The PDK used here is ASAP7 with modified .lib files: the timing, capacitance and power values were changed, while the .lef, .gds and wire RC files are unchanged. All results below are for the modified .lib, and differ from what the original PDK gives.

<file path="src/rtl/cnn_seq_pkg.sv">
// Shared definitions for the CNN job sequencer: FSM encoding, default sizes,
// and the packed descriptor width.
package cnn_seq_pkg;

  localparam int W_DEF       = 7;
  localparam int DEPTH_DEF   = 4;
  localparam int TIMEOUT_DEF = 4095;
  localparam int TAGW_DEF    = 8;
  localparam int DESC_W_DEF  = 3 * W_DEF;

  typedef enum logic [1:0] {
    S_IDLE   = 2'd0,
    S_LAUNCH = 2'd1,
    S_RUN    = 2'd2,
    S_REPORT = 2'd3
  } seq_state_e;

  function automatic int desc_w(input int w);
    return 3 * w;
  endfunction

endpackage

</file>
<file path="src/rtl/cnn_job_fifo.sv">
// Descriptor queue: DEPTH x DW, registered occupancy, head visible combinationally.
// Push is refused when full and pop is refused when empty.
module cnn_job_fifo #(
  parameter int DW    = 21,
  parameter int DEPTH = 4
)(
  input  logic                     clk,
  input  logic                     rst_n,
  input  logic                     i_push,
  input  logic [DW-1:0]            i_data,
  input  logic                     i_pop,
  output logic [DW-1:0]            o_data,
  output logic                     o_full,
  output logic                     o_empty,
  output logic [$clog2(DEPTH):0]   o_level
);

  localparam int PW = $clog2(DEPTH);
  localparam int LW = PW + 1;

  logic [DW-1:0] r_mem [DEPTH];
  logic [PW-1:0] r_wr_ptr, r_rd_ptr;
  logic [LW-1:0] r_level;
  logic          w_wr, w_rd;

  assign o_full  = (r_level == LW'(DEPTH));
  assign o_empty = (r_level == '0);
  assign o_level = r_level;
  assign o_data  = r_mem[r_rd_ptr];

  // Full is taken from the registered level, so a same-cycle pop never frees a slot.
  assign w_wr = i_push & ~o_full;
  assign w_rd = i_pop  & ~o_empty;

  always_ff @(posedge clk) begin
    if (w_wr) r_mem[r_wr_ptr] <= i_data;
  end

  always_ff @(posedge clk or negedge rst_n) begin
    if (!rst_n) begin
      r_wr_ptr <= '0;
      r_rd_ptr <= '0;
      r_level  <= '0;
    end else begin
      if (w_wr) r_wr_ptr <= r_wr_ptr + 1'b1;
      if (w_rd) r_rd_ptr <= r_rd_ptr + 1'b1;
      case ({w_wr, w_rd})
        2'b10:   r_level <= r_level + 1'b1;
        2'b01:   r_level <= r_level - 1'b1;
        default: r_level <= r_level;
      endcase
    end
  end

endmodule

</file>
<file path="src/rtl/cnn_job_sequencer.sv">
// Queues X/Y/Z job descriptors and launches them one at a time into the CNN
// main-process stage, waiting for a done edge (or timeout) and reporting with a tag.
module cnn_job_sequencer
  import cnn_seq_pkg::*;
#(
  parameter int W       = W_DEF,
  parameter int DEPTH   = DEPTH_DEF,
  parameter int TIMEOUT = TIMEOUT_DEF,
  parameter int TAGW    = TAGW_DEF
)(
  input  logic                   clk,
  input  logic                   rst,
  input  logic                   inValid,
  output logic                   inReady,
  input  logic [W-1:0]           inX,
  input  logic [W-1:0]           inY,
  input  logic [W-1:0]           inZ,
  output logic                   start,
  output logic [W-1:0]           X,
  output logic [W-1:0]           Y,
  output logic [W-1:0]           Z,
  input  logic                   doneIn,
  output logic                   jobDone,
  output logic [TAGW-1:0]        jobTag,
  output logic                   jobErr,
  output logic                   errSticky,
  input  logic                   errClr,
  output logic                   busy,
  output logic [$clog2(DEPTH):0] level
);

  localparam int DW = desc_w(W);
  localparam int CW = $clog2(TIMEOUT + 1);

  seq_state_e    r_state, w_nxt;
  logic [W-1:0]  r_x, r_y, r_z;
  logic [TAGW-1:0] r_tag_cnt, r_tag;
  logic [CW-1:0] r_tcnt;
  logic          r_err, r_sticky, r_done_q;
  logic [DW-1:0] w_head;
  logic          w_full, w_empty, w_pop, w_edge, w_timeout;

  cnn_job_fifo #(.DW(DW), .DEPTH(DEPTH)) u_fifo (
    .clk     (clk),
    .rst_n   (rst),
    .i_push  (inValid),
    .i_data  ({inX, inY, inZ}),
    .i_pop   (w_pop),
    .o_data  (w_head),
    .o_full  (w_full),
    .o_empty (w_empty),
    .o_level (level)
  );

  // Only a fresh rising edge completes a job; a held-high done is ignored.
  assign w_edge = doneIn & ~r_done_q;
  assign w_pop  = (r_state == S_IDLE) & ~w_empty;

  always_comb begin
    w_nxt     = r_state;
    w_timeout = 1'b0;
    case (r_state)
      S_IDLE:   if (!w_empty) w_nxt = S_LAUNCH;
      S_LAUNCH: w_nxt = S_RUN;
      S_RUN: begin
        if (w_edge) begin
          w_nxt = S_REPORT;
        end else if (r_tcnt == CW'(TIMEOUT)) begin
          w_nxt     = S_REPORT;
          w_timeout = 1'b1;
        end
      end
      S_REPORT: w_nxt = S_IDLE;
      default:  w_nxt = S_IDLE;
    endcase
  end

  always_ff @(posedge clk or negedge rst) begin
    if (!rst) begin
      r_state   <= S_IDLE;
      r_x       <= '0;
      r_y       <= '0;
      r_z       <= '0;
      r_tag_cnt <= '0;
      r_tag     <= '0;
      r_tcnt    <= '0;
      r_err     <= 1'b0;
      r_sticky  <= 1'b0;
      r_done_q  <= 1'b0;
    end else begin
      r_state  <= w_nxt;
      r_done_q <= doneIn;
      if (w_pop) begin
        {r_x, r_y, r_z} <= w_head;
        r_tag           <= r_tag_cnt;
        r_tag_cnt       <= r_tag_cnt + 1'b1;
      end
      if (r_state == S_LAUNCH) r_tcnt <= '0;
      else if (r_state == S_RUN && !w_edge && !w_timeout) r_tcnt <= r_tcnt + 1'b1;
      if (r_state == S_RUN && w_nxt == S_REPORT) r_err <= w_timeout;
      if (w_timeout)   r_sticky <= 1'b1;
      else if (errClr) r_sticky <= 1'b0;
    end
  end

  assign inReady   = ~w_full;
  assign start     = (r_state == S_LAUNCH);
  assign jobDone   = (r_state == S_REPORT);
  assign jobErr    = (r_state == S_REPORT) & r_err;
  assign jobTag    = r_tag;
  assign errSticky = r_sticky;
  assign busy      = (r_state != S_IDLE) | ~w_empty;
  assign X         = r_x;
  assign Y         = r_y;
  assign Z         = r_z;

endmodule
</file>
<file path="config.mk">
export PLATFORM = asap7
export DESIGN_NAME = cnn_job_sequencer
export DESIGN_NICKNAME = d
export VERILOG_FILES = /design/src/rtl/cnn_seq_pkg.sv /design/src/rtl/cnn_job_fifo.sv /design/src/rtl/cnn_job_sequencer.sv
export SDC_FILE = /design/constraint.sdc
export NUM_CORES = 1
export LEC_CHECK = 0
export ABC_AREA = 1
export BUFFER_PORTS_ARGS = -buffer_cell BUFx4_ASAP7_75t_R
export CAP_MARGIN = 30
export CORE_UTILIZATION = 45
export CORNER = WC
export CTS_CLUSTER_DIAMETER = 30
export DETAILED_ROUTE_END_ITERATION = 8
export PLACE_DENSITY = 0.76
export SETUP_SLACK_MARGIN = 50.0
export SLEW_MARGIN = 15
export SYNTH_ARGS = -nofsm -noshare
export SYNTH_HDL_FRONTEND = slang
export SYNTH_HIERARCHICAL = 1
export SYNTH_MINIMUM_KEEP_SIZE = 0
export SYNTH_SLANG_ARGS = --single-unit
export WC_NLDM_LIB_FILES = /design/modified/asap7sc7p5t_AO_RVT_SS_nldm_211120.lib /design/modified/asap7sc7p5t_INVBUF_RVT_SS_nldm_220122.lib /design/modified/asap7sc7p5t_OA_RVT_SS_nldm_211120.lib /design/modified/asap7sc7p5t_SIMPLE_RVT_SS_nldm_211120.lib /design/modified/asap7sc7p5t_SEQ_RVT_SS_nldm_220123.lib
</file>
<file path="constraint.sdc">
# times in ps, capacitances in fF
create_clock -name clk -period 460 [get_ports clk]
set_input_delay 138 -clock clk [delete_from_list [all_inputs] [get_ports clk]]
set_output_delay 138 -clock clk [all_outputs]
set_load 0.5 [all_outputs]
</file>
<file path="asap7_excerpts/config.mk">
# From asap7/config.mk (excerpt)
# The design's config.mk overrides what is set with ?=.
export DONT_USE_CELLS          = *x1p*_ASAP7* *xp*_ASAP7*
export DONT_USE_CELLS          += SDF* ICG*
export PLACE_DENSITY ?= 0.60
export MIN_ROUTING_LAYER       ?= M2
export MIN_CLK_ROUTING_LAYER   ?= M4
export MAX_ROUTING_LAYER       ?= M7
</file>
<file path="asap7_excerpts/tech.lef">
# From asap7/lef/asap7_tech_1x_201209.lef (excerpt)
LAYER M2
  TYPE ROUTING ;
  DIRECTION HORIZONTAL ;
  WIDTH 0.018 ;
  PITCH 0.045 0.036 ;
END M2
LAYER M3
  TYPE ROUTING ;
  DIRECTION VERTICAL ;
  PITCH 0.036 ;
  WIDTH 0.018 ;
END M3
LAYER M4
  TYPE ROUTING ;
  DIRECTION HORIZONTAL ;
  PITCH 0.048 ;
  WIDTH 0.024 ;
END M4
LAYER M5
  TYPE ROUTING ;
  DIRECTION VERTICAL ;
  PITCH 0.048 ;
  WIDTH 0.024 ;
END M5
LAYER M6
  TYPE ROUTING ;
  DIRECTION HORIZONTAL ;
  PITCH 0.064 ;
  WIDTH 0.032 ;
END M6
LAYER M7
  TYPE ROUTING ;
  DIRECTION VERTICAL ;
  PITCH 0.064 ;
  WIDTH 0.032 ;
  TYPE ROUTING ;
  DIRECTION VERTICAL ;
END M7
# From asap7/lef/asap7sc7p5t_28_R_1x_220121a.lef (excerpt)
SITE asap7sc7p5t
  CLASS CORE ;
  SIZE 0.054 BY 0.270 ;
END asap7sc7p5t
</file>
<file path="asap7_excerpts/setRC.tcl">
# From asap7/setRC.tcl (excerpt)
# Resistance in kohm and capacitance in fF, per um of wire. Final timing uses extracted values instead.
set_layer_rc -layer M2 -resistance 4.62311E-02 -capacitance 1.84542E-01
set_layer_rc -layer M3 -resistance 3.63251E-02 -capacitance 1.53955E-01
set_layer_rc -layer M4 -resistance 2.03083E-02 -capacitance 1.89434E-01
set_layer_rc -layer M5 -resistance 1.93005E-02 -capacitance 1.71593E-01
set_layer_rc -layer M6 -resistance 1.18619E-02 -capacitance 1.76146E-01
set_layer_rc -layer M7 -resistance 1.25311E-02 -capacitance 1.47030E-01
set_wire_rc -signal -resistance 3.23151E-02 -capacitance 1.73323E-01
set_wire_rc -clock -resistance 5.13971E-02 -capacitance 1.44549E-01
</file>
<file path="asap7_excerpts/modified/cells.lib">
/* Modified .lib (not the original ASAP7 values) */
/* An excerpt, not the whole library; the values are the modified ones that the flow read. Cells:
   for some kinds of gate, the type with the most total area after synthesis of the first run. It
   also covers part of the worst setup path after layout of the first run. Delay tables are given
   for some arcs of that path, cut to the rows and columns near its slews and loads. The other
   tables are samples, cut to their first index points. All files have the units and conditions of
   the first. Everything else is left out. */
/* /design/modified/asap7sc7p5t_AO_RVT_SS_nldm_211120.lib (modified) */
library (asap7sc7p5t_AO_RVT_SS_nldm_211120) {
  delay_model : table_lookup;
  capacitive_load_unit (1,ff);
  leakage_power_unit : "1pW";
  time_unit : "1ps";
  voltage_unit : "1V";
  input_threshold_pct_fall : 50;
  input_threshold_pct_rise : 50;
  nom_voltage : 0.63;
  output_threshold_pct_fall : 50;
  output_threshold_pct_rise : 50;
  slew_lower_threshold_pct_fall : 10;
  slew_lower_threshold_pct_rise : 10;
  slew_upper_threshold_pct_fall : 90;
  slew_upper_threshold_pct_rise : 90;
  lu_table_template (delay_template_7x7_x1) {
    variable_1 : input_net_transition;
    variable_2 : total_output_net_capacitance;
  }
  power_lut_template (power_template_7x7_x1) {
    variable_1 : input_transition_time;
    variable_2 : total_output_net_capacitance;
  }
  cell (AO21x1_ASAP7_75t_R) {
    area : 0.08748;
    leakage_power () {
      value : 797.785;
    }
    pin (Y) {
      direction : output;
      function : "(A1 * A2) + (B)";
      max_capacitance : 46.08;
      timing () {
        related_pin : "A1";
        timing_sense : positive_unate;
        timing_type : combinational;
        cell_rise (delay_template_7x7_x1) {
          index_1 ("5, 10");
          index_2 ("0.72, 1.44");
          values ( \
            "17.6619, 21.4202", \
            "18.5657, 22.3263" \
          );
        }
      }
      internal_power () {
        related_pin : "B";
        when : "(!A1 * !A2)";
        rise_power (power_template_7x7_x1) {
          index_1 ("5, 10, 20");
          index_2 ("0.72, 1.44, 2.88");
          values ( \
            "0.0726593, 0.0750429, 0.0768645", \
            "0.0705546, 0.0730304, 0.0750241", \
            "0.0666849, 0.0688755, 0.0713559" \
          );
        }
      }
    }
    pin (A1) {
      direction : input;
      capacitance : 0.643132;
    }
    pin (A2) {
      direction : input;
      capacitance : 0.660315;
    }
    pin (B) {
      direction : input;
      capacitance : 0.661426;
    }
  }
}
/* /design/modified/asap7sc7p5t_INVBUF_RVT_SS_nldm_220122.lib (modified) */
library (asap7sc7p5t_INVBUF_RVT_SS_nldm_211120) {
  lu_table_template (delay_template_7x7_x1) {
    variable_1 : input_net_transition;
    variable_2 : total_output_net_capacitance;
  }
  cell (BUFx2_ASAP7_75t_R) {
    area : 0.0729;
    leakage_power () {
      value : 1357.85;
    }
    pin (Y) {
      direction : output;
      function : "A";
      max_capacitance : 92.16;
    }
    pin (A) {
      direction : input;
      capacitance : 0.592605;
    }
  }
  cell (BUFx3_ASAP7_75t_R) {
    area : 0.08748;
    pin (Y) {
      direction : output;
      function : "A";
      max_capacitance : 92.16;
      timing () {
        related_pin : "A";
        timing_sense : positive_unate;
        timing_type : combinational;
        cell_fall (delay_template_7x7_x1) {
          index_1 ("40, 80, 160");
          index_2 ("1.44, 2.88, 5.76");
          values ( \
            "30.0018, 32.7267, 37.3237", \
            "38.5835, 41.5697, 46.368", \
            "49.8385, 53.0735, 58.3324" \
          );
        }
      }
    }
    pin (A) {
      direction : input;
      capacitance : 0.687617;
    }
  }
  cell (BUFx4f_ASAP7_75t_R) {
    area : 0.11664;
    pin (Y) {
      direction : output;
      function : "A";
      max_capacitance : 184.32;
      timing () {
        related_pin : "A";
        timing_sense : positive_unate;
        timing_type : combinational;
        cell_rise (delay_template_7x7_x1) {
          index_1 ("10, 20");
          index_2 ("2.88, 5.76");
          values ( \
            "20.2317, 24.4862", \
            "23.2949, 27.5411" \
          );
        }
      }
    }
    pin (A) {
      direction : input;
      capacitance : 1.10988;
    }
  }
  cell (INVx1_ASAP7_75t_R) {
    area : 0.04374;
    leakage_power () {
      value : 275.792;
    }
    pin (Y) {
      direction : output;
      function : "!A";
      max_capacitance : 46.08;
      timing () {
        related_pin : "A";
        timing_sense : negative_unate;
        timing_type : combinational;
        cell_rise (delay_template_7x7_x1) {
          index_1 ("10, 20, 40");
          index_2 ("0.72, 1.44, 2.88");
          values ( \
            "9.01323, 12.6473, 19.7821", \
            "11.7117, 15.4222, 22.573", \
            "15.5291, 20.6562, 28.4175" \
          );
        }
        cell_fall (delay_template_7x7_x1) {
          index_1 ("20, 40");
          index_2 ("0.72, 1.44, 2.88");
          values ( \
            "10.2574, 13.2927, 18.6792", \
            "13.8314, 18.1208, 24.5816" \
          );
        }
      }
    }
    pin (A) {
      direction : input;
      capacitance : 0.665581;
    }
  }
}
/* /design/modified/asap7sc7p5t_OA_RVT_SS_nldm_211120.lib (modified) */
library (asap7sc7p5t_OA_RVT_SS_nldm_211120) {
  lu_table_template (delay_template_7x7_x1) {
    variable_1 : input_net_transition;
    variable_2 : total_output_net_capacitance;
  }
  cell (OAI21x1_ASAP7_75t_R) {
    area : 0.11664;
    leakage_power () {
      value : 1393.72;
    }
    pin (Y) {
      direction : output;
      function : "(!A1 * !A2) + (!B)";
      max_capacitance : 46.08;
      timing () {
        related_pin : "A1";
        timing_sense : negative_unate;
        timing_type : combinational;
        cell_rise (delay_template_7x7_x1) {
          index_1 ("5, 10");
          index_2 ("0.72, 1.44, 2.88");
          values ( \
            "14.0543, 18.4031, 26.9673", \
            "15.3663, 19.6945, 28.3203" \
          );
        }
      }
    }
    pin (A1) {
      direction : input;
      capacitance : 1.18248;
    }
    pin (A2) {
      direction : input;
      capacitance : 1.00552;
    }
    pin (B) {
      direction : input;
      capacitance : 1.34269;
    }
  }
}
/* /design/modified/asap7sc7p5t_SIMPLE_RVT_SS_nldm_211120.lib (modified) */
library (asap7sc7p5t_SIMPLE_RVT_SS_nldm_211120) {
  lu_table_template (delay_template_7x7_x1) {
    variable_1 : input_net_transition;
    variable_2 : total_output_net_capacitance;
  }
  power_lut_template (power_template_7x7_x1) {
    variable_1 : input_transition_time;
    variable_2 : total_output_net_capacitance;
  }
  cell (AND2x2_ASAP7_75t_R) {
    area : 0.08748;
    leakage_power () {
      value : 1129.23;
    }
    pin (Y) {
      direction : output;
      function : "(A * B)";
      max_capacitance : 92.16;
      timing () {
        related_pin : "A";
        timing_sense : positive_unate;
        timing_type : combinational;
        cell_rise (delay_template_7x7_x1) {
          index_1 ("5, 10, 20");
          index_2 ("1.44, 2.88");
          values ( \
            "19.5488, 23.4686", \
            "20.5339, 24.4517", \
            "22.3436, 26.2493" \
          );
        }
      }
    }
    pin (A) {
      direction : input;
      capacitance : 0.581745;
    }
    pin (B) {
      direction : input;
      capacitance : 0.637504;
    }
  }
  cell (NAND2x1_ASAP7_75t_R) {
    area : 0.08748;
    leakage_power () {
      value : 611.94;
    }
    pin (Y) {
      direction : output;
      function : "(!A) + (!B)";
      max_capacitance : 46.08;
      internal_power () {
        related_pin : "B";
        rise_power (power_template_7x7_x1) {
          index_1 ("5, 10");
          index_2 ("0.72, 1.44, 2.88");
          values ( \
            "0.150189, 0.154887, 0.158304", \
            "0.144021, 0.149903, 0.153977" \
          );
        }
      }
    }
    pin (A) {
      direction : input;
      capacitance : 0.869405;
    }
    pin (B) {
      direction : input;
      capacitance : 0.868977;
    }
  }
  cell (NAND3x1_ASAP7_75t_R) {
    area : 0.16038;
    pin (Y) {
      direction : output;
      function : "(!A) + (!B) + (!C)";
      max_capacitance : 46.08;
      timing () {
        related_pin : "B";
        timing_sense : negative_unate;
        timing_type : combinational;
        cell_rise (delay_template_7x7_x1) {
          index_1 ("5, 10, 20");
          index_2 ("1.44, 2.88");
          values ( \
            "15.2077, 21.515", \
            "16.2538, 22.6134", \
            "18.5498, 24.9816" \
          );
        }
      }
    }
    pin (A) {
      direction : input;
      capacitance : 1.13298;
    }
    pin (B) {
      direction : input;
      capacitance : 1.10084;
    }
    pin (C) {
      direction : input;
      capacitance : 1.05212;
    }
  }
  cell (NOR2x1_ASAP7_75t_R) {
    area : 0.08748;
    leakage_power () {
      value : 513.961;
    }
    pin (Y) {
      direction : output;
      function : "(!A * !B)";
      max_capacitance : 46.08;
      timing () {
        related_pin : "A";
        timing_sense : negative_unate;
        timing_type : combinational;
        cell_rise (delay_template_7x7_x1) {
          index_1 ("5, 10, 20");
          index_2 ("0.72, 1.44, 2.88");
          values ( \
            "11.5741, 15.4337, 23.0686", \
            "12.9287, 16.817, 24.4833", \
            "15.2738, 19.1911, 26.904" \
          );
        }
      }
    }
    pin (A) {
      direction : input;
      capacitance : 1.11884;
    }
    pin (B) {
      direction : input;
      capacitance : 1.13723;
    }
  }
  cell (OR3x1_ASAP7_75t_R) {
    area : 0.08748;
    leakage_power () {
      value : 444.644;
    }
    pin (Y) {
      direction : output;
      function : "(A) + (B) + (C)";
      max_capacitance : 46.08;
      timing () {
        related_pin : "A";
        timing_sense : positive_unate;
        timing_type : combinational;
        cell_rise (delay_template_7x7_x1) {
          index_1 ("20, 40");
          index_2 ("0.72, 1.44, 2.88");
          values ( \
            "14.9306, 17.9043, 23.5666", \
            "18.2147, 21.2121, 26.9787" \
          );
        }
      }
    }
    pin (A) {
      direction : input;
      capacitance : 0.631556;
    }
    pin (B) {
      direction : input;
      capacitance : 0.587538;
    }
    pin (C) {
      direction : input;
      capacitance : 0.588138;
    }
  }
  cell (TIEHIx1_ASAP7_75t_R) {
    area : 0.04374;
    leakage_power () {
      value : 0.507834;
    }
    pin (H) {
      direction : output;
      function : "1";
    }
  }
  cell (XOR2x2_ASAP7_75t_R) {
    area : 0.16038;
    leakage_power () {
      value : 1678.68;
    }
    pin (Y) {
      direction : output;
      function : "(A * !B) + (!A * B)";
      max_capacitance : 92.16;
      timing () {
        related_pin : "A";
        timing_sense : positive_unate;
        timing_type : combinational;
        when : "!B";
        cell_rise (delay_template_7x7_x1) {
          index_1 ("5, 10, 20");
          index_2 ("1.44, 2.88, 5.76");
          values ( \
            "28.833, 34.1623, 43.3447", \
            "30.1043, 35.4223, 44.5982", \
            "32.2945, 37.6122, 46.7733" \
          );
        }
      }
    }
    pin (A) {
      direction : input;
      capacitance : 1.16074;
    }
    pin (B) {
      direction : input;
      capacitance : 1.23458;
    }
  }
}
/* /design/modified/asap7sc7p5t_SEQ_RVT_SS_nldm_220123.lib (modified) */
library (asap7sc7p5t_SEQ_RVT_SS_nldm_220123) {
  lu_table_template (delay_template_7x7) {
    variable_1 : input_net_transition;
    variable_2 : total_output_net_capacitance;
  }
  power_lut_template (passive_power_template_7x1) {
    variable_1 : input_transition_time;
  }
  cell (DFFASRHQNx1_ASAP7_75t_R) {
    area : 0.37908;
    pin (QN) {
      direction : output;
      function : "IQN";
      max_capacitance : 46.08;
      timing () {
        related_pin : "CLK";
        timing_sense : non_unate;
        timing_type : rising_edge;
        cell_fall (delay_template_7x7) {
          index_1 ("10, 20, 40");
          index_2 ("1.44, 2.88, 5.76");
          values ( \
            "94.2981, 108.922, 130.075", \
            "98.0866, 112.716, 133.877", \
            "105.198, 119.837, 140.984" \
          );
        }
      }
    }
    pin (CLK) {
      direction : input;
      capacitance : 0.47304;
    }
    pin (D) {
      direction : input;
      capacitance : 0.575314;
    }
    pin (RESETN) {
      direction : input;
      capacitance : 0.767387;
    }
    pin (SETN) {
      direction : input;
      capacitance : 1.11879;
    }
    ff (IQN,IQNN) {
      clear : "!SETN";
      clocked_on : "CLK";
      next_state : "!D";
      preset : "!RESETN";
    }
  }
  cell (DFFHQNx1_ASAP7_75t_R) {
    area : 0.2916;
    leakage_power () {
      value : 1700.05;
    }
    pin (QN) {
      direction : output;
      function : "IQN";
      max_capacitance : 46.08;
    }
    pin (CLK) {
      direction : input;
      capacitance : 0.486835;
      internal_power () {
        when : "(!D * !QN)";
        fall_power (passive_power_template_7x1) {
          index_1 ("5, 10, 20");
          values ( \
            "0.546075, 0.543531, 0.538573" \
          );
        }
      }
    }
    pin (D) {
      direction : input;
      capacitance : 0.571951;
    }
    ff (IQN,IQNN) {
      clocked_on : "CLK";
      next_state : "!D";
    }
  }
}
</file>
The following results are with the modified .lib, not the original.
### After elaboration in Yosys (flattened, before gate mapping)

Memory sizes are Yosys's and may differ from the RTL's. A register that Yosys moved wholly into a read port is not among the register bits.
Cells that the tools add are included.

| storage, ports and cells | value |
|---|---|
| memories | 1 |
| word-level logic and storage cells | 60 |
| register bits after elaboration | 40 |
| output and inout port bits | 38 |
| bits in writable memories | 84 |

Memory list:

| memory | words | bits a word | rd ports | clocked after Yosys merged registers in | wr ports | line | text |
|---|---|---|---|---|---|---|---|
| u_fifo.r_mem | 4 | 21 | 1 | 1 | 1 | cnn_job_fifo.sv:21 | `logic [DW-1:0] r_mem [DEPTH];` |

| cells by class | value |
|---|---|
| eq/ne operators | 8 |
| reduce and logical (&&, ||, !) cells | 12 |
| $add $sub $neg | 6 |
| bitwise logic cells | 9 |
| multiplexer cells | 14 |

Operators by type and width:

| operator | number |
|---|---|
| $mux 12 | 2 |
| $add 12x1->12 const B | 1 |
| $eq 12x12->1 const B | 1 |
| $add 8x1->8 const B | 1 |
| $eq 2x2->1 const B | 4 |
| $pmux 2 s4 | 1 |
| $reduce_bool 2->1 | 4 |
| $mux 1 | 7 |
| $mux 2 | 3 |
| $pmux 3 s2 | 1 |
| $and 1x1->1 | 5 |
| $add 2x1->2 const B | 2 |
| $eq 2x1->1 const B | 2 |
| $add 3x1->3 const B | 1 |
| $eq 3x3->1 const B | 1 |
| $logic_and 1x1->1 | 3 |
| $logic_not 1->1 | 3 |
| $logic_not 3->1 | 1 |
| $not 1->1 | 3 |
| $sub 3x1->3 const B | 1 |
| $logic_not 2->1 | 1 |
| $or 1x1->1 | 1 |

### Depth between registers and ports, before layout

Gate-level depths: netlist of the first run.

| depth | value |
|---|---|
| depth in word-level cells | 8 |
| gate-level depth with buffers | 12 |
| depth with buffers taken out | 10 |

### Modules after synthesis

The synthesis of the first run kept the hierarchy.

By module, submodules not included:

| module | cells an instance | area each (um^2) | instances |
|---|---|---|---|
| cnn_job_fifo | 539 | 70.261 | 1 |
| cnn_job_sequencer | 286 | 41.422 | 1 |

### Least setup slack after synthesis of the first run

OpenSTA, ideal clock, no wires.

| timing | value |
|---|---|
| path type | register to register |
| start point | register u_fifo.r_level[0], in the netlist u_fifo/o_level[0] |
| end point | register u_fifo.r_level[0], in the netlist u_fifo/o_level[0] |
| arrival time | 372.9 ps |
| path slack | 52.2 ps |
| period minus slack after synthesis | 407.8 ps |
| setup time | 34.9 ps |
| cell stages (with the launch flop) | 10 |
| buffers on the path | 1 |
| path through | DFFASRHQNx1 > NAND3x1 > INVx1 > INVx1 > AND3x1 > BUFx3 > NAND2x1 > NAND2x1 > NAND2x1 > XOR2x2 |

| on the way | value |
|---|---|
| cells in the longest elaborated chain, start to end | 6 |
| elaborated cells on any way between the ends | 13 |
| those cells by class | add/sub (2); eq/ne (3); mux (1); bitwise (5); reduce/logical (2) |

RTL lines:

| what | line | text |
|---|---|---|
| start, declared | cnn_job_fifo.sv:23 | `logic [LW-1:0] r_level;` |
| start signal, assigned | cnn_job_fifo.sv:48 | `2'b10: r_level <= r_level + 1'b1;` |
| start signal, assigned | cnn_job_fifo.sv:49 | `2'b01: r_level <= r_level - 1'b1;` |
| start signal, assigned | cnn_job_fifo.sv:50 | `default: r_level <= r_level;` |
| $logic_not 3->1 * | cnn_job_fifo.sv:27 | `assign o_empty = (r_level == '0);` |
| named net w_empty | cnn_job_sequencer.sv:41 | `logic w_full, w_empty, w_pop, w_edge, w_timeout;` |
| $not 1->1 * | cnn_job_sequencer.sv:57 | `assign w_pop = (r_state == S_IDLE) & ~w_empty;` |
| $and 1x1->1 * | cnn_job_sequencer.sv:57 |  |
| named net w_pop | cnn_job_sequencer.sv:41 |  |
| $and 1x1->1 * | cnn_job_fifo.sv:33 | `assign w_rd = i_pop & ~o_empty;` |
| $eq 2x1->1 / $eq 2x2->1 (equally long branches) | cnn_job_fifo.sv:47 | `case ({w_wr, w_rd})` |
| $pmux 3 s2 / $reduce_bool 2->1 (equally long branches) | n/a |  |

Mark *: on every way through the listed nets, which the timed path passes. The rest lies on a longest branch.
A chain may end at the register's enable or synchronous reset.

### Final worst setup path of the first run

| timing | value |
|---|---|
| start point | register u_fifo.r_level[1], in the netlist u_fifo/o_level[1] |
| end point | output busy |

| on the way | value |
|---|---|
| cells in the longest elaborated chain, start to end | 3 |

RTL lines:

| what | line | text |
|---|---|---|
| $logic_not 3->1 | cnn_job_fifo.sv:27 |  |
| named net w_empty | cnn_job_sequencer.sv:41 |  |
| $not 1->1 | cnn_job_sequencer.sv:112 | `assign busy = (r_state != S_IDLE) \| ~w_empty;` |
| $or 1x1->1 | cnn_job_sequencer.sv:112 |  |
| end, declared | cnn_job_sequencer.sv:28 | `output logic busy,` |

The timed path passes the listed nets, and every way through them passes these cells.

### Use of the excerpt's cells after synthesis of the first run

Cells by type:

| cell type | number | total area (um^2) |
|---|---|---|
| DFFHQNx1 | 84 | 24.494 |
| DFFASRHQNx1 | 61 | 23.124 |
| NAND2x1 | 141 | 12.335 |
| AO21x1 | 117 | 10.235 |
| AND2x2 | 78 | 6.823 |
| OR3x1 | 54 | 4.724 |
| NAND3x1 | 20 | 3.208 |
| BUFx2 | 39 | 2.843 |
| INVx1 | 65 | 2.843 |
| XOR2x2 | 12 | 1.925 |
| NOR2x1 | 12 | 1.050 |
| OAI21x1 | 3 | 0.350 |
| BUFx3 | 2 | 0.175 |
| BUFx4f | 1 | 0.117 |
| TIEHIx1 | 2 | 0.087 |
| other types (17) | 134 | 17.350 |
| all cells | 825 | 111.683 |

### Worst setup path after layout of the first run, arc by arc

With extracted wires. A load is pins plus wire; the timer also models wire resistance, so a delay can differ from the table's value at that load.

| launch | value |
|---|---|
| path type | register to output |
| launch clock arrival | 103.4 ps |

Arc by arc:

| cell type | arc | transitions | input wire delay (ps) | input transition (ps) | fanout | load (fF) | arc delay (ps) |
|---|---|---|---|---|---|---|---|
| DFFASRHQNx1 | CLK -> QN | rise -> fall | 0.0 | 18.1 | 2 | 1.59 | 98.9 |
| BUFx3 | A -> Y | fall -> fall | 0.1 | 47.7 | 1 | 1.26 | 31.3 |
| NAND3x1 | B -> Y | fall -> rise | 0.1 | 10.5 | 2 | 1.71 | 17.5 |
| INVx1 | A -> Y | rise -> fall | 0.1 | 32.8 | 1 | 0.82 | 13.0 |
| INVx1 | A -> Y | fall -> rise | 0.1 | 12.9 | 2 | 1.56 | 14.0 |
| OR3x1 | A -> Y | rise -> rise | 0.1 | 20.7 | 1 | 1.31 | 17.4 |
| BUFx4f | A -> Y | rise -> rise | 0.1 | 15.0 | 1 | 0.70 | 18.5 |

| end of the path | value |
|---|---|
| arrival time | 314.7 ps |
| data required time | 322.0 ps |
| path slack | 7.3 ps |

The following results are with the modified .lib, not the original.
==> results.md, run 1 <==
- Yosys warns: 33
- Die Ht: 17.8 µm
- Hold Crit Depth: 1
- First-pass GRT wire length: 3.39 mm
- WL/cell: 1.90 µm
- Synthesized flop and latch total: 145
- Final setup margin: 7.26 ps
- Root buffer cell: BUFx4
- Synth-to-layout area growth: 14.4%
- Vias in the first global route: 6,745
- Total negative setup slack: 0 ps
- Max incr delay on CP: 99 ps
- Clk pin slew, worst setup/hold paths: 19 ps
- Netlist cell types: 32
- Critical path peak fanout: 2
- Netlist Area Pre-Place: 112 µm²
- Period utilisation layout: 98.4%
- Hold EP: r_done_q
- CP Launch Point: u_fifo/o_level[1]
- Clock buffer depth: 2
- Die area: 315 µm²
- Worst setup SP type: flip-flop
- CTS tree: done
- Filler instances: 1,255
- Final hold vios: 0
- GPL Wtd Cong: 0.530
- Ports: 64
- Area share of the largest cell type after synthesis: 21.9%
- # setup viols final: 0
- Synth area leaders: DFFHQNx1, DFFASRHQNx1, NAND2x1
- Worst-Skew Late Latency: 104 ps
- Area leader, netlist: DFFHQNx1
- Relative slew slack: 30.2%
- Mapped Cells: 825
- 1st-iter DRT viols: 123
- Final Skew: 7.27 ps
- Share of cells above drive strength 1: 31.0%
- Pwr/cell area: 15,400 nW/µm²
- Setup crit end kind: primary output
- ANT cells: 0
- Input/output buffers: 63
- Slew Viols, Final: 0
- H-tree Lvls: 4
- R2r endpoint: u_fifo/r_mem[1][6]
- Initial Util: 45.4%
- Syn Area/Cell: 0.135 µm²
- Hold_buf cts: 0
- Hold crit path type: primary input to flip-flop
- Routed vias/inst: 6.63
- CTS Buf Count: 17
- Post-synthesis async set-or-reset flop share: 42.1%
- CTS Sinks: 145
- Post-place setup slack: 67.1 ps
- Critical path arrival: 315 ps
- Reg2reg setup slack: 58 ps
- Fin nets: 977
- Largest net degree at the start of global routing: 62
- Crit-path most repeated cell: INVx1
- Via count: 7,163
- Critical path cell sequence: BUFx3 > NAND3x1 > INVx1 > INVx1 > OR3x1 > BUFx4f
- Unrepaired setup endpoints after global routing: yes
- Fin area: 128 µm²
- Reg2Reg Launch Point: u_fifo/o_level[1]
- Top FF cell, synth: DFFHQNx1
- Critical Path RT: 322 ps
- Num rows: 58
- Dpl hpwl: 1.36 mm
- Total core area: 246 µm²
- Worst-margin pin slew: 223 ps
- Routed Antenna Nets: 0
- Hold path startpoint: doneIn
- Gr usage total: 8.21%
- Fin util: 51.9%
- Reg2reg path depth: 9
- Pre-antenna DRT Iters: 4
- Fin crit period: 453 ps
- Routed wire length: 2.06 mm
- Sequential-to-total area share from yosys stat: 42.6%
- GR Overflow Total: 0
- DP Area: 120 µm²
- Die W: 17.8 µm
- WS Path Type: flip-flop to primary output
- DRC errors left: 0
- Crit-path slowest cell: DFFASRHQNx1
- Maximum VDD drop: 0.00719 V
- Status: finished clean
- Max cap viols: 0
- Leak: 758 nW
- Max Freq: 2.21 GHz
[cell usage after synthesis (all sizes together), types with 2 or more instances]
library cell  instances
NAND2               153
AND2                119
AO21                117
DFFHQN               84
INV                  68
DFFASRHQN            61
OR3                  56
BUF                  53
OR4                  42
NAND3                20
NOR2                 14
XOR2                 12
AOI21                 7
OR2                   5
AND3                  4
OAI21                 3
AOI22                 2
TIEHI                 2
[area by class of cell]
cell class | instances | area [µm²] | area share, %
flip-flops and latches | 145 | 47.6 | 37.3
well taps | 116 | 3.38 | 2.65
inverters | 68 | 3.15 | 2.46
clock inverters | 2 | 0.146 | 0.114
repair buffers | 101 | 9.84 | 7.70
clock buffers | 30 | 5.18 | 4.05
tie cells | 61 | 2.67 | 2.09
multi-input cells | 557 | 55.8 | 43.7
[layout by cell type, fill, tap and decap left out, types with 5 or more instances in the layout]
| cell type | instances |
|---|---|
| AOI21x1 | 7 |
| NOR2x1 | 12 |
| XOR2x2 | 12 |
| NAND2x1 | 141 |
| INVx1 | 60 |
| TIEHIx1 | 61 |
| NAND2x2 | 12 |
| BUFx6f | 8 |
| DFFHQNx1 | 84 |
| AND2x4 | 41 |
| DFFASRHQNx1 | 61 |
| AO21x1 | 117 |
| OR3x1 | 52 |
| BUFx4 | 56 |
| OR4x1 | 42 |
| BUFx10 | 21 |
| BUFx3 | 8 |
| BUFx2 | 32 |
| NAND3x1 | 20 |
| INVx2 | 5 |
| AND2x2 | 78 |
[stage by stage]
step | hold WS, ps | total power, mW | instances
2_1_floorplan | 81.2 | 1.52 | 884
3_3_place_gp | 83.1 | 1.63 | 1030
3_5_place_dp | 84.6 | 1.64 | 1030
4_1_cts | 39.1 | 1.96 | 1077
5_1_grt | 33.4 | 2.03 | 1080
6_report | 40.5 | 1.97 | 1080
[cell families (layout without fill, tap and decap cells)]
kind of cell,count (synthesis),in the layout,share of synthesized area (%)
compound gates,131,131,10.8
buf+inv,121,201,7.47
simple gates,414,414,37.3
other cells,2,61,0.0783
flops,145,145,42.6
xor+xnor,12,12,1.72
[worst max-delay path by stage]
| stage | slack, ps | cells past startpoint | end |
|---|---|---|---|
| after floorplan | 52 | 9 | u_fifo/o_level[0] |
| after global placement | 67 | 7 | r_tag_cnt[1] |
| after detailed placement | 67 | 7 | r_tag_cnt[1] |
| after CTS | 6 | 6 | busy |
| after global routing | -9 | 6 | busy |
| final | 7 | 6 | busy |
[critical path: cells and delay by family, from the launching register on]
kind / cells / cell delay (ps)
simple gates: 2 / 35
buf+inv: 4 / 77
flops: 1 / 99
[routing by layer]
metal  vias up  global-route usage, %  routed length [µm]
M1        2854                      -                   -
M4          57                   2.20                 166
M3         376                   16.3                1010
M5           0                   2.08                  44
M2        3876                   19.6                 840
M7           -                      0                   0
M6           0                      0                   0
[repair_timing]
| item | in CTS | in global routing |
|---|---|---|
| pin swaps | 4 | 2 |
| setup buffers | 15 | 3 |
| setup endpoints to repair | 8 | 73 |
| resized for setup | 17 | 15 |
[power by group]
part           switching [mW]  internal (mW)
combinational           0.464          0.497
sequential             0.0838          0.617
clock                   0.117          0.186
[flip-flops by register name (all words and copies together), names as in the netlist]
name and cells:
u_fifo/r_mem 84, r_tag_cnt 8, Y 7, r_tcnt 12, errSticky 1, r_state 2, Z 7, u_fifo/r_rd_ptr 2
r_done_q 1, X 7, r_err 1, u_fifo/o_level 3, jobTag 8, u_fifo/r_wr_ptr 2
(Power assumes the default switching activity.)
==> run 2: changes to the inputs <==
- BUFFER_PORTS_ARGS: -buffer_cell BUFx4_ASAP7_75t_R -> -buffer_cell BUFx2_ASAP7_75t_R
- REMOVE_ABC_BUFFERS: not set -> 1
The following results are with the modified .lib, not the original.
==> results.md, run 2 (synthesis results as in run 1) <==
- Status: finished clean
- Fin area: 127 µm²
- H-tree Lvls: 4
- First-pass GRT wire length: 3.26 mm
- Psw: 689 µW
- Max incr delay on CP: 119 ps
- Critical Path RT: 322 ps
- Root buffer cell: BUFx4
- Max reg flops: 84
- Leak: 714 nW
- Slew Viols, Final: 0
- Crit-path most repeated cell: INVx1
- Gr usage total: 7.90%
- P_int: 1.24 mW
- Hold crit path type: primary input to flip-flop
- Fin crit period: 457 ps
- Post-place setup slack: 53.7 ps
- Final setup margin: 2.73 ps
- Ports: 64
- Dpl hpwl: 1.32 mm
- Placed cells: 1,030
- Final Skew: 12.5 ps
- Critical path arrival: 319 ps
- Biggest registers after layout: u_fifo/r_mem: 84 flops, r_tcnt: 12 flops
- Critical path peak fanout: 4
- Initial Util: 45.4%
- CTS Buf Count: 17
- GR Overflow Total: 0
- WL/cell: 1.89 µm
- Tot Pwr: 1.93 mW
- Register share of total power: 36.1%
- Fin cells: 1,088
- Most common cell after layout, fill and taps aside: NAND2x1
- Maximum VDD drop: 0.00518 V
- Fin nets: 985
- Worst-margin pin slew: 262 ps
- DRC errors left: 0
- Worst-Skew Late Latency: 109 ps
- Unrepaired setup endpoints after global routing: yes
- Num rows: 58
- Relative slew slack: 18.1%
- Routed vias/inst: 6.68
- Worst setup SP type: flip-flop
- ANT cells: 0
- Synth-to-layout area growth: 13.4%
- DP Area: 119 µm²
- Clock buffer depth: 2
- GPL Wtd Cong: 0.535
- Clk pin slew, worst setup/hold paths: 21 ps
- Critical path cell sequence: NAND3x1 > INVx1 > INVx1 > OR3x1 > BUFx3
- Pwr/cell area: 15,300 nW/µm²
- Total core area: 246 µm²
- Vias in the first global route: 6,672
- # setup viols final: 0
- WL M3: 1.03 mm
- Max Freq: 2.19 GHz
- Share of cells above drive strength 1: 31.6%
- CTS tree: done
- Input/output buffers: 63
- Top routing layer used: M5
- Routed wire length: 2.06 mm
- Routed Antenna Nets: 0
- Combinational share of power: 48.6%
- Die Ht: 17.8 µm
- Fin util: 51.5%
- Die area: 315 µm²
- Crit-path slowest cell: DFFASRHQNx1
- Worst-case hold slack: 26.6 ps
- Most frequent cells in the layout: NAND2x1, AO21x1, BUFx2, DFFHQNx1, AND2x2
- Via count: 7,266
- Reg with most FFs: u_fifo/r_mem
- M2 Wirelength: 831 µm
- CTS Sinks: 145
- Die W: 17.8 µm
- Hold_buf cts: 0
- Max cap viols: 0
- Setup crit end kind: primary output
- WS Path Type: flip-flop to primary output
- Pre-antenna DRT Iters: 4
- Total negative setup slack: 0 ps
- WL M4: 151 µm
- 1st-iter DRT viols: 125
- Period utilisation layout: 99.4%
- Largest net degree at the start of global routing: 44
- Final hold vios: 0
- Clock power frac: 15.3%
- Sw Share: 35.6%
-- run 2: changes by cell type in the layout (fill, tap and decap cells not counted), sizes merged --
cell     previous run  this run
CKINVDC             0         2
BUF               131       127
NAND2             153       154
INV                70        79
-- run 2: worst max-delay path: cells and delay by family (launching register included) --
kind                   cells  cell delay [ps]
buffers and inverters      3               44
flip-flops                 1              119
AND/OR/NAND/NOR            2               49
-- run 2: power groups by stage --
stage / clock network [mW] / registers, mW / logic [mW]
after floorplan: 0 / 0.736 / 0.715
after global placement: 0 / 0.711 / 0.889
after detailed placement: 0 / 0.712 / 0.895
after CTS: 0.298 / 0.699 / 0.926
after global routing: 0.309 / 0.706 / 0.984
final: 0.296 / 0.699 / 0.939
-- run 2: worst paths after layout --
check | from | endpoint | slack, ps | cells past startpoint
setup / recovery | u_fifo/o_level[0] | busy | 3 | 5
hold / removal | doneIn | r_done_q | 27 | 1
setup reg to reg | u_fifo/o_level[0] | jobTag[6] | 56 | 8
hold reg to reg | r_tag_cnt[4] | r_tag_cnt[4] | 85 | 1
max in group asynchronous | rst | Z[3] | 295 | 2
min in group asynchronous | rst | r_tcnt[8] | 41 | 1
-- run 2: layout make-up --
| class | count | area [µm²] |
|---|---|---|
| tie cells | 61 | 2.67 |
| fillers | 1237 | 119 |
| multi-input cells | 558 | 55.8 |
| well taps | 116 | 3.38 |
| inverters | 68 | 3.12 |
| clock buffers | 19 | 3.78 |
| repair buffers | 108 | 8.49 |
| clock inverters | 13 | 1.78 |
| flip-flops and latches | 145 | 47.6 |
-- run 2: routing by layer --
metal,track usage [%],vias up
M5,1.99,0
M6,0,0
M7,0,-
M3,15.7,332
M2,18.7,4010
M4,2.24,53
M1,-,2871
-- run 2: repair_timing --
item / in CTS / in global routing
gates resized for setup: 14 / 8
setup buffers: 13 / 12
endpoints found under the setup margin: 9 / 59
cloned: 0 / 1
pin swaps: 4 / 5
==> run 3: changes to the inputs <==
- CORE_UTILIZATION: 45 -> 50
- PLACE_DENSITY: 0.76 -> 0.82
The following results are with the modified .lib, not the original.
==> results.md, run 3 (synthesis results as in run 1) <==
- Status: finished clean
- Max cap viols: 0
- Dpl hpwl: 1.33 mm
- Critical path cell sequence: BUFx3 > NAND2x2 > NOR2x1 > INVx1 > BUFx3
- Fin crit period: 436 ps
- WS Path Type: flip-flop to primary output
- Synth-to-layout area growth: 12.8%
- Reg with most FFs: u_fifo/r_mem
- CTS Sinks: 145
- Num rows: 55
- Most frequent cells in the layout: NAND2x1, AO21x1, DFFHQNx1, BUFx2, AND2x2
- Unrepaired setup endpoints after global routing: yes
- Setup crit end kind: primary output
- Via count: 7,263
- Most common cell after layout, fill and taps aside: NAND2x1
- Root buffer cell: BUFx4
- Initial Util: 50.5%
- CTS tree: done
- Relative slew slack: 31.1%
- Critical path peak fanout: 3
- DRC errors left: 0
- WP buf/inv: 3
- Share of cells above drive strength 1: 30.9%
- Period utilisation layout: 94.7%
- Routed wire length: 2.02 mm
- Total negative setup slack: 0 ps
- Filler instances: 1,131
- Routed Antenna Nets: 0
- Input/output buffers: 63
- Final Skew: 7.47 ps
- Pwr/cell area: 15,400 nW/µm²
- Max incr delay on CP: 105 ps
- Max Freq: 2.30 GHz
- Die Ht: 16.9 µm
- Vias in the first global route: 6,900
- CTS Buf Count: 17
- Clk pin slew, worst setup/hold paths: 20 ps
- Crit-path most repeated cell: BUFx3
- WL/cell: 1.87 µm
- Biggest registers after layout: u_fifo/r_mem: 84 flops, r_tcnt: 12 flops
- ANT cells: 0
- Worst-margin pin slew: 220 ps
- Pre-antenna DRT Iters: 4
- Total core area: 221 µm²
- 1st-iter DRT viols: 163
- Tot Pwr: 1.94 mW
- Critical path arrival: 298 ps
- Die W: 16.9 µm
- Critical Path RT: 322 ps
- Clock buffer depth: 2
- H-tree Lvls: 4
- Max reg flops: 84
- Top delay family on crit path: flip-flops
- Leak: 722 nW
- Fin nets: 980
- Slew Viols, Final: 0
- Largest net degree at the start of global routing: 43
- Hold crit path type: primary input to flip-flop
- Routed vias/inst: 6.74
- GR Overflow Total: 0
- Crit-path slowest cell: DFFASRHQNx1
- GPL Wtd Cong: 0.539
- Maximum VDD drop: 0.00467 V
- Gr usage total: 8.76%
- # setup viols final: 0
- First-pass GRT wire length: 3.26 mm
- Worst setup SP type: flip-flop
- Worst-Skew Late Latency: 104 ps
- Die area: 287 µm²
- Hold_buf cts: 0
- Ports: 64
- Final hold vios: 0
==> run 3: cell types whose count changed in the layout (fill, tap and decap cells not counted), sizes merged <==
cell,previous run,this run
NAND2,154,153
BUF,127,131
CKINVDC,2,0
INV,79,73
==> run 3: what timing repair did <==
| item | 4_1_cts | 5_1_grt |
|---|---|---|
| setup buffers | 12 | 5 |
| gates resized for setup | 11 | 9 |
| cloned | 0 | 0 |
| pin swaps | 5 | 1 |
| endpoints found under the setup margin | 8 | 24 |
==> run 3: metal layers <==
layer	track usage [%]	share of wire [%]	wire length, µm
M7	0	0	0
M6	0	0	0
M5	2.66	3.0	60
M4	2.01	7.5	151
M3	18.1	50	1020
M2	20.0	39	786
==> run 3: power breakdown <==
part	switching, mW	internal (mW)	leakage (nW)
clock network	0.123	0.187	76.5
logic	0.458	0.470	423
registers	0.0854	0.616	223
total	0.666	1.27	722
==> run 3: path summary, 6_finish.rpt <==
path	start	to	slack [ps]	depth (start not counted)
setup / recovery	u_fifo/o_level[1]	inReady	24	5
hold / removal	doneIn	r_done_q	33	1
setup reg to reg	u_fifo/o_level[1]	u_fifo/r_mem[0][2]	59	9
hold reg to reg	r_tag_cnt[4]	r_tag_cnt[4]	84	1
max in group asynchronous	rst	r_tcnt[2]	298	2
min in group asynchronous	rst	r_tcnt[9]	51	1
==> run 3: layout make-up <==
type	count	area, µm²	area share [%]
multi-input cells	557	55.6	44.2
clock inverters	5	0.394	0.313
clock buffers	27	5.07	4.03
flip-flops and latches	145	47.6	37.8
repair buffers	104	8.21	6.52
tie cells	61	2.67	2.12
well taps	110	3.21	2.55
inverters	68	3.12	2.48
==> run 3: stage by stage <==
stage               util (%)  hold WS, ps  cell area (µm²)  std cells  setup slack [ps]
floorplan                  -         81.2              109        831              -203
global placement        53.7         82.6              119       1028              70.1
detailed placement      53.7         85.8              119       1028              65.3
CTS                     56.7         29.0              125       1072              21.7
global route            56.9         25.4              126       1077              11.1
finish                  56.9         32.7              126       1077              24.5
